==> config.mk <==
export PLATFORM = asap7
export DESIGN_NAME = sdr_frame_serializer
export DESIGN_NICKNAME = d
export VERILOG_FILES = /design/src/rtl/sdr_pkg.sv /design/src/rtl/sdr_byte_buffer.sv /design/src/rtl/sdr_frame_serializer.sv
export SDC_FILE = /design/constraint.sdc
export NUM_CORES = 1
export LEC_CHECK = 0
export BUFFER_PORTS_ARGS = -buffer_cell BUFx3_ASAP7_75t_R
export CAP_MARGIN = 20
export CORE_ASPECT_RATIO = 1.2
export CORE_UTILIZATION = 60
export CORNER = BC
export CTS_BUF_LIST = BUFx4_ASAP7_75t_R BUFx8_ASAP7_75t_R
export DETAILED_ROUTE_END_ITERATION = 6
export PLACE_DENSITY = 0.79
export SYNTH_ARGS = -nofsm -noshare
export SYNTH_HDL_FRONTEND = slang
export SYNTH_SLANG_ARGS = --single-unit
==> constraint.sdc <==
# times in ps, capacitances in fF
create_clock -name i_ser_clk -period 230 [get_ports i_ser_clk]
set_input_delay 46 -clock i_ser_clk [delete_from_list [all_inputs] [get_ports i_ser_clk]]
set_output_delay 46 -clock i_ser_clk [all_outputs]
set_load 5 [all_outputs]
==> src/rtl/sdr_pkg.sv <==
`default_nettype none
// ============================================================================
// Module   : sdr_pkg
// Purpose  : Shared types and constants for the SDR transmit serializer.
// Revision : 1.0 - initial release
// ============================================================================
package sdr_pkg;

    localparam int   DATA_W_DEF = 8;
    // T-bit polarity: 1 makes data+T carry an odd number of ones
    localparam logic ODD_PARITY = 1'b1;

    typedef enum logic [2:0] {
        ST_IDLE   = 3'd0,
        ST_FETCH  = 3'd1,
        ST_DATA   = 3'd2,
        ST_PARITY = 3'd3,
        ST_DONE   = 3'd4
    } ser_state_e;

endpackage
`default_nettype wire

==> src/rtl/sdr_byte_buffer.sv <==
`default_nettype none
// ============================================================================
// Module   : sdr_byte_buffer
// Purpose  : One-entry hold register with valid/req handshake, pop and flush.
// Revision : 1.0 - initial release
// ============================================================================
module sdr_byte_buffer
    import sdr_pkg::*;
#(
    parameter int DATA_W = DATA_W_DEF
) (
    input  logic              clk_i,
    input  logic              rst_ni,
    input  logic              en_i,
    input  logic [DATA_W-1:0] data_i,
    input  logic              valid_i,
    input  logic              pop_i,
    input  logic              flush_i,
    output logic              req_o,
    output logic              full_o,
    output logic [DATA_W-1:0] data_o
);

    logic              full_q;
    logic              full_d;
    logic [DATA_W-1:0] data_q;
    logic [DATA_W-1:0] data_d;
    logic              w_accept;

    assign req_o    = en_i & ~full_q;
    assign w_accept = req_o & valid_i;
    assign full_o   = full_q;
    assign data_o   = data_q;

    // A flush wins over a same-cycle acceptance so nothing stale survives
    always_comb begin
        full_d = full_q;
        data_d = data_q;
        if (pop_i || flush_i) begin
            full_d = 1'b0;
        end
        if (w_accept && !flush_i) begin
            full_d = 1'b1;
            data_d = data_i;
        end
    end

    always_ff @(posedge clk_i or negedge rst_ni) begin
        if (!rst_ni) begin
            full_q <= 1'b0;
            data_q <= '0;
        end else begin
            full_q <= full_d;
            data_q <= data_d;
        end
    end

endmodule
`default_nettype wire

==> src/rtl/sdr_frame_serializer.sv <==
`default_nettype none
// ============================================================================
// Module   : sdr_frame_serializer
// Purpose  : SDR transmit serializer: MSB-first data bits plus optional T-bit.
// Revision : 1.0 - initial release
// ============================================================================
module sdr_frame_serializer
    import sdr_pkg::*;
#(
    parameter int DATA_W    = DATA_W_DEF,
    parameter bit PARITY_EN = 1'b1
) (
    input  logic              i_ser_clk,
    input  logic              i_fcnt_rst_n,
    input  logic              i_ser_scl_neg,
    input  logic              i_ser_en,
    input  logic [DATA_W-1:0] i_ser_data,
    input  logic              i_ser_data_valid,
    output logic              o_ser_data_req,
    input  logic              i_ser_last_frame,
    output logic              o_ser_sda,
    output logic              o_ser_frame_done,
    output logic              o_ser_busy,
    output logic              o_ser_done,
    output logic              o_ser_err
);

    localparam int               c_CNT_W  = $clog2(DATA_W + 1);
    localparam logic [c_CNT_W-1:0] c_CNT_ONE = c_CNT_W'(1);
    localparam logic [c_CNT_W-1:0] c_CNT_DW  = c_CNT_W'(DATA_W);
    localparam logic [c_CNT_W-1:0] c_CNT_LST = c_CNT_W'(DATA_W - 1);

    ser_state_e          state_q, state_d;
    logic [DATA_W-1:0]   shift_q, shift_d;
    logic [c_CNT_W-1:0]  cnt_q,   cnt_d;
    logic                sda_q,   sda_d;
    logic                tbit_q,  tbit_d;
    logic                fdone_q, fdone_d;
    logic                err_q,   err_d;

    logic                w_busy;
    logic                w_load;
    logic                w_flush;
    logic                w_buf_full;
    logic [DATA_W-1:0]   w_buf_data;

    assign w_busy = (state_q != ST_IDLE);

    sdr_byte_buffer #(
        .DATA_W (DATA_W)
    ) u_buf (
        .clk_i   (i_ser_clk),
        .rst_ni  (i_fcnt_rst_n),
        .en_i    (w_busy),
        .data_i  (i_ser_data),
        .valid_i (i_ser_data_valid),
        .pop_i   (w_load),
        .flush_i (w_flush),
        .req_o   (o_ser_data_req),
        .full_o  (w_buf_full),
        .data_o  (w_buf_data)
    );

    always_comb begin
        state_d = state_q;
        shift_d = shift_q;
        cnt_d   = cnt_q;
        sda_d   = sda_q;
        tbit_d  = tbit_q;
        fdone_d = 1'b0;
        err_d   = err_q;
        w_load  = 1'b0;
        w_flush = 1'b0;

        case (state_q)
            ST_IDLE: begin
                sda_d = 1'b1;
                cnt_d = '0;
                if (i_ser_en) begin
                    err_d   = 1'b0;
                    state_d = ST_FETCH;
                end
            end
            ST_FETCH: begin
                if (i_ser_scl_neg && w_buf_full) begin
                    w_load = 1'b1;
                end
            end
            ST_DATA: begin
                if (i_ser_scl_neg) begin
                    if (PARITY_EN && (cnt_q == c_CNT_DW)) begin
                        sda_d   = tbit_q;
                        fdone_d = 1'b1;
                        state_d = ST_PARITY;
                    end else begin
                        sda_d   = shift_q[DATA_W-1];
                        shift_d = shift_q << 1;
                        cnt_d   = cnt_q + c_CNT_ONE;
                        // Without a T-bit the frame ends on its last data bit
                        if (!PARITY_EN && (cnt_q == c_CNT_LST)) begin
                            fdone_d = 1'b1;
                            state_d = ST_PARITY;
                        end
                    end
                end
            end
            ST_PARITY: begin
                if (i_ser_scl_neg) begin
                    if (i_ser_last_frame) begin
                        sda_d   = 1'b1;
                        w_flush = 1'b1;
                        state_d = ST_DONE;
                    end else if (w_buf_full) begin
                        w_load = 1'b1;
                    end else begin
                        err_d   = 1'b1;
                        sda_d   = 1'b1;
                        state_d = ST_IDLE;
                    end
                end
            end
            ST_DONE: begin
                w_flush = 1'b1;
                state_d = ST_IDLE;
            end
            default: begin
                state_d = ST_IDLE;
            end
        endcase

        // Shared frame-start path for FETCH and back-to-back PARITY reloads
        if (w_load) begin
            sda_d   = w_buf_data[DATA_W-1];
            shift_d = w_buf_data << 1;
            cnt_d   = c_CNT_ONE;
            tbit_d  = (^w_buf_data) ^ ODD_PARITY;
            state_d = ST_DATA;
        end
    end

    always_ff @(posedge i_ser_clk or negedge i_fcnt_rst_n) begin
        if (!i_fcnt_rst_n) begin
            state_q <= ST_IDLE;
            shift_q <= '0;
            cnt_q   <= '0;
            sda_q   <= 1'b1;
            tbit_q  <= 1'b0;
            fdone_q <= 1'b0;
            err_q   <= 1'b0;
        end else begin
            state_q <= state_d;
            shift_q <= shift_d;
            cnt_q   <= cnt_d;
            sda_q   <= sda_d;
            tbit_q  <= tbit_d;
            fdone_q <= fdone_d;
            err_q   <= err_d;
        end
    end

    assign o_ser_sda        = sda_q;
    assign o_ser_frame_done = fdone_q;
    assign o_ser_busy       = w_busy;
    assign o_ser_done       = (state_q == ST_DONE);
    assign o_ser_err        = err_q;

endmodule
`default_nettype wire

---- Word level (Yosys, flattened, before mapping) ----
Cells that the tools add are included.
operators by class
  bitwise gates (word level) .............. 4
  reductions and logical operators ........ 18
  mux-type cells .......................... 40
  $add $sub $neg .......................... 1
  equal/unequal tests ..................... 17
operators by type and width
  cell                                                   count
  two-way mux 8 bit                                      4
  two-way mux 3 bit                                      7
  two-way mux 1 bit                                      20
  inequality test 3 x 2 -> 1 bit, second input constant  5
  two-way mux 4 bit                                      3
  one-hot mux 3 bit (4 select lines)                     1
  inequality test 2 bit, second input constant           4
  one-hot mux 4 bit (2 select lines)                     1
  nonzero test 2 bit                                     4
  XOR reduction 8 bit                                    1
  == test 3 x 2 -> 1 bit, second input constant          2
  one-hot mux 1 bit (2 select lines)                     3
  AND reduction 3 bit                                    2
  AND reduction 6 bit                                    1
  nonzero test 3 bit                                     2
  AND reduction 5 bit                                    1
  adder 4 x 1 -> 4 bit, second input constant            1
  == test 4 bit, second input constant                   1
  inequality test 2 x 1 -> 1 bit, second input constant  2
  inequality test 4 x 3 -> 1 bit, second input constant  1
  AND reduction 4 bit                                    1
  nonzero test 4 bit                                     1
  == test 3 x 1 -> 1 bit, second input constant          1
  == test 3 bit, second input constant                   1
  other kinds (7)                                        10
word-level totals
  logic and storage cells ................. 89
  output and inout port bits .............. 6
  input bits .............................. 14
  register bits ........................... 28

---- Logic depth before layout (Yosys ltp) ----
  depth after elaboration ................. 7
  gate-level depth with buffers ........... 8
  gate-level depth less buffers ........... 5

---- By module ----
A second synthesis with hierarchy kept.
second synthesis, totals
  cell total of the unflattened synthesis .. 176
  area total of the unflattened synthesis .. 24.086 µm²
by module, submodules not included
  module                area an instance (µm²)  times used  sequential area each (µm²)  cells an instance
  sdr_frame_serializer  17.627                  1           6.823                       133
  sdr_byte_buffer       6.459                   1           3.412                       43

---- Worst setup path after synthesis ----
Ideal clock, no wire load.
  kind .................................... register to register
  start point ............................. reg state_q[2]
  end point ............................... reg u_buf.data_q[7], in the netlist u_buf.data_o[7]
  library setup time ...................... 14.7 ps
  buffers on the path ..................... 2
  data required time ...................... 215.3 ps
  arrival time ............................ 176.6 ps
  setup slack ............................. 38.7 ps
  period minus slack after synthesis ...... 191.3 ps
  cell stages (with the launch flop) ...... 8
  path through ............................ DFFASRHQNx1 INVx4 OR5x1 AND4x1 BUFx3 BUFx3 NOR2x1 AO21x1
on the way
  cells in the longest elaborated chain, start to end .. 4
  elaborated cells between the ends (all ways) .. 8
  those cells by class .................... eq/ne (2); mux (1); bitwise (2); reduce/logical (3)
RTL lines
  element                                                                 line                                               source
  start, declared                                                         sdr_frame_serializer.sv:33                         ser_state_e state_q, state_d;
  start signal, assigned                                                  sdr_frame_serializer.sv:151                        state_q <= state_d;
  == test 3 bit, or another cell as far along                             sdr_frame_serializer.sv:75                         case (state_q)
  one-hot mux 1 bit (2 select lines) / AND 1 bit (equally long branches)  sdr_frame_serializer.sv:75, sdr_byte_buffer.sv:30
  zero test 1 bit / AND 1 bit (equally long branches)                     sdr_byte_buffer.sv:42, sdr_byte_buffer.sv:31
  logical AND 1 bit *                                                     sdr_byte_buffer.sv:42                              if (w_accept && !flush_i) begin
  end signal, assigned                                                    sdr_byte_buffer.sv:54                              data_q <= data_d;
  end, declared                                                           sdr_byte_buffer.sv:26                              logic [DATA_W-1:0] data_q;
Mark *: on every way between the ends. The rest lies on a longest branch, timed or not.
A chain may end at the register's enable or synchronous reset.

---- Worst setup path in the final report ----
  start point ............................. reg state_q[1]
  end point ............................... out o_ser_data_req
on the way
  cells in the longest elaborated chain, start to end .. 2
RTL lines
  element             line                        source
  nonzero test 3 bit  sdr_frame_serializer.sv:47  assign w_busy = (state_q != ST_IDLE);
  AND 1 bit           sdr_byte_buffer.sv:30       assign req_o = en_i & ~full_q;
  end, declared       sdr_frame_serializer.sv:19  output logic o_ser_data_req,
No other way between the ends.

==> metrics.cfg <==
[outcome]
outcome = finished clean

[cts]
postCtsResizedCells = 0
clock_latency_ps = 41
cts_buffer_depth = 2
clock-sinks = 27
path_clk_slew_ps = 21
cts_root_buf = BUFx4
hold_buffers = 0
numCtsBuffers = 3
htreeDepth = 1
tritoncts = done

[detailed_routing]
final_antenna_net_count = 0
dr_wl_m4_um = 34
initialDrtViolationCount = 36
m2_length_um = 125
drcViolationCount = 0
firstDrtPassIters = 3
wl_m3_um = 226
drt-vias-per-instance = 6.036
routed_wl_um = 396
wl_per_cell_um = 1.565
vias = 1527

[sta]
setup_ws_ps = 9.424
worst_pin_slew_ps = 62.37
slew_violations = 0
clock_skew_ps = 2.368
clock.fmax_ghz = 4.534
hold_ws_ps = 9.701
setup_tns_ps = 0
timing.final.crit_share_pct = 95.90
grt_setup_unrepaired = false
setup_viol = 0
hold_viol = 0
min_period_ps = 220.6
relSlewSlack_pct = 80.51

[grt]
grt_pass1_vias = 1476
grt_max_degree = 28
grt_use_total_pct = 7.534
grt_pass1_wl_um = 654
grt.overflow.total = 0

[synth]
synth-async-reset-ratio_pct = 100.0
synth_cells = 159
synth_cell_types = 31
synth-compound-area-share_pct = 25.84
netlist_area_um2 = 22.91
synth_fa_ha_area_share_pct = 0
yosys_warnings = 1
synth_comb_area_leader = compound AO/OA/AOI/OAI gates
syn_area_per_cell_um2 = 0.1441
ys_seq_area_share_pct = 44.68
ys_seq_elements = 27
synthFlopType = DFFASRHQNx1
synth_xor_xnor_area_share_pct = 4.901
yosys.area_share.simple_pct = 16.74

[cells_and_area]
final_nets = 220
drive_above_1_share_pct = 26.83
utilization_pct = 74.92
layout_common_cells = AO21x1, DFFASRHQNx1, TIEHIx1
n_antenna_cell = 0
final_common_cell = AO21x1
area_growth_pct = 17.89

[critical_path]
path_class = reg -> out
cp-end-kind = output pin
cp_top_family = flip-flops
cp.depth = 3
reg2reg_slack_ps = 26
crit_slowest_cell = DFFASRHQNx1
critical_path.cell_chain = NAND2x1 > AND2x2 > BUFx3
worst-path-buf-inv = 1
critPathLaunchType = flop
crit_path_max_fanout = 7
r2r_cells = 5
slowest_delay_ps = 68
worst-endpoint-arrival_ps = 175
cp.required_ps = 184

[floorplanning]
chipHeight_um = 8.768
coreArea_um2 = 36.04
die_x_um = 7.640
top_level_ports = 20
die_area_um2 = 66.99
num_rows = 24
start_util_pct = 63.55

[pwr]
p_leak_nw = 12.83
finalPower_mw = 1.116
ir_worst_vdd_mv = 13.99
pwr_density_cell_mw_per_mm2 = 41340

[placement]
numPortBuffers = 19
dp_slack_ps = 29.54
gp_congestion = 0.5109
hpwl_um = 312.2

[min_path]
hold_class = in -> async

[flow_run]
cap_viol_max_count = 0

==> worst paths after layout <==
path	from	to
worst min-delay path	i_fcnt_rst_n	cnt_q[2]$_DFFE_PN0P_
worst max-delay path	state_q[1]$_DFFE_PN0P_	o_ser_data_req
max in group asynchronous	i_fcnt_rst_n	o_ser_sda$_DFFE_PN1P_
min in group i_ser_clk	i_ser_data[0]	u_buf.data_o[0]$_DFFE_PN0P_
worst max register to register	state_q[1]$_DFFE_PN0P_	u_buf.full_o$_DFFE_PN0P_
worst min register to register	shift_q[5]$_DFFE_PN0P_	shift_q[5]$_DFFE_PN0P_
==> layout make-up <==
| type | count | area, um^2 |
|---|---|---|
| multi-input combinational | 107 | 10.88 |
| sequential | 27 | 10.24 |
| fill | 195 | 9.040 |
| timing repair buffer | 24 | 2.100 |
| tap | 48 | 1.400 |
| tie | 27 | 1.181 |
| inverter | 16 | 0.8019 |
| clock buffer | 4 | 0.4082 |
==> synthesized netlist by cell type, types with 2 or more instances <==
cell type | number | area (um^2)
AND4x1 | 2 | 0.2041
OAI22x1 | 2 | 0.2916
XNOR2x2 | 7 | 1.123
AND2x2 | 3 | 0.2624
BUFx6f | 4 | 0.5832
OR3x1 | 5 | 0.4374
AND3x1 | 4 | 0.3499
BUFx3 | 2 | 0.1750
AO32x1 | 4 | 0.4666
INVx1 | 14 | 0.6124
NAND2x1 | 9 | 0.7873
DFFASRHQNx1 | 27 | 10.24
AO21x1 | 31 | 2.712
OAI21x1 | 7 | 0.8165
OA21x2 | 11 | 1.123
AND5x1 | 2 | 0.2333
NOR2x1 | 11 | 0.9623
==> power breakdown <==
part	switching (mW)	leakage [nW]	internal, mW
logic	0.306	9.50	0.363
clock network	0.0527	0.304	0.0419
registers	0.0819	3.02	0.271
==> per-layer routing <==
metal / share of wire (%) / global-route usage, % / up-vias
M6: 0 / 0 / 0
M2: 32 / 14.25 / 821
M5: 2.5 / 2.413 / 0
M4: 8.6 / 2.165 / 10
M1: - / - / 612
M7: 0 / 0 / -
M3: 57 / 17.39 / 84
==> repair_timing <==
action / 4_1_cts / 5_1_grt
gates cloned: 0 / 0
setup buffers: 1 / 1
endpoints found under the setup margin: 1 / 1
hold endpoints to repair: 0 / 0
==> worst register-to-register path, stage by stage, from the launching register on <==
cell and delay, ps:
DFFASRHQNx1 68, INVx5 13, AO21x1 35, OR2x2 36
AO22x1 24, OA211x2 27
==> sequential cells by signal, summed over array words and instances, names as in the netlist <==
register / count
u_buf.data_o: 8
state_q: 3
shift_q: 7
o_ser_frame_done: 1
o_ser_sda: 1
o_ser_err: 1
cnt_q: 4
u_buf.full_o: 1
tbit_q: 1
==> cells by family after synthesis <==
logic type                count (synthesis)
AOI/OAI and AO/OA                        59
and+or+nand+nor                          41
DFF                                      27
buffers and inverters                    24
xor gates and xnor gates                  7
other                                     1
==> per-stage QoR <==
step                      cell area [um^2]  instances
after global placement               26.42        247
final                                27.00        253
after detailed placement             26.42        247
after global routing                 27.00        253
after CTS                            26.91        252
after floorplan                      24.04        185
Note: power is estimated with default switching activity, not from simulation.
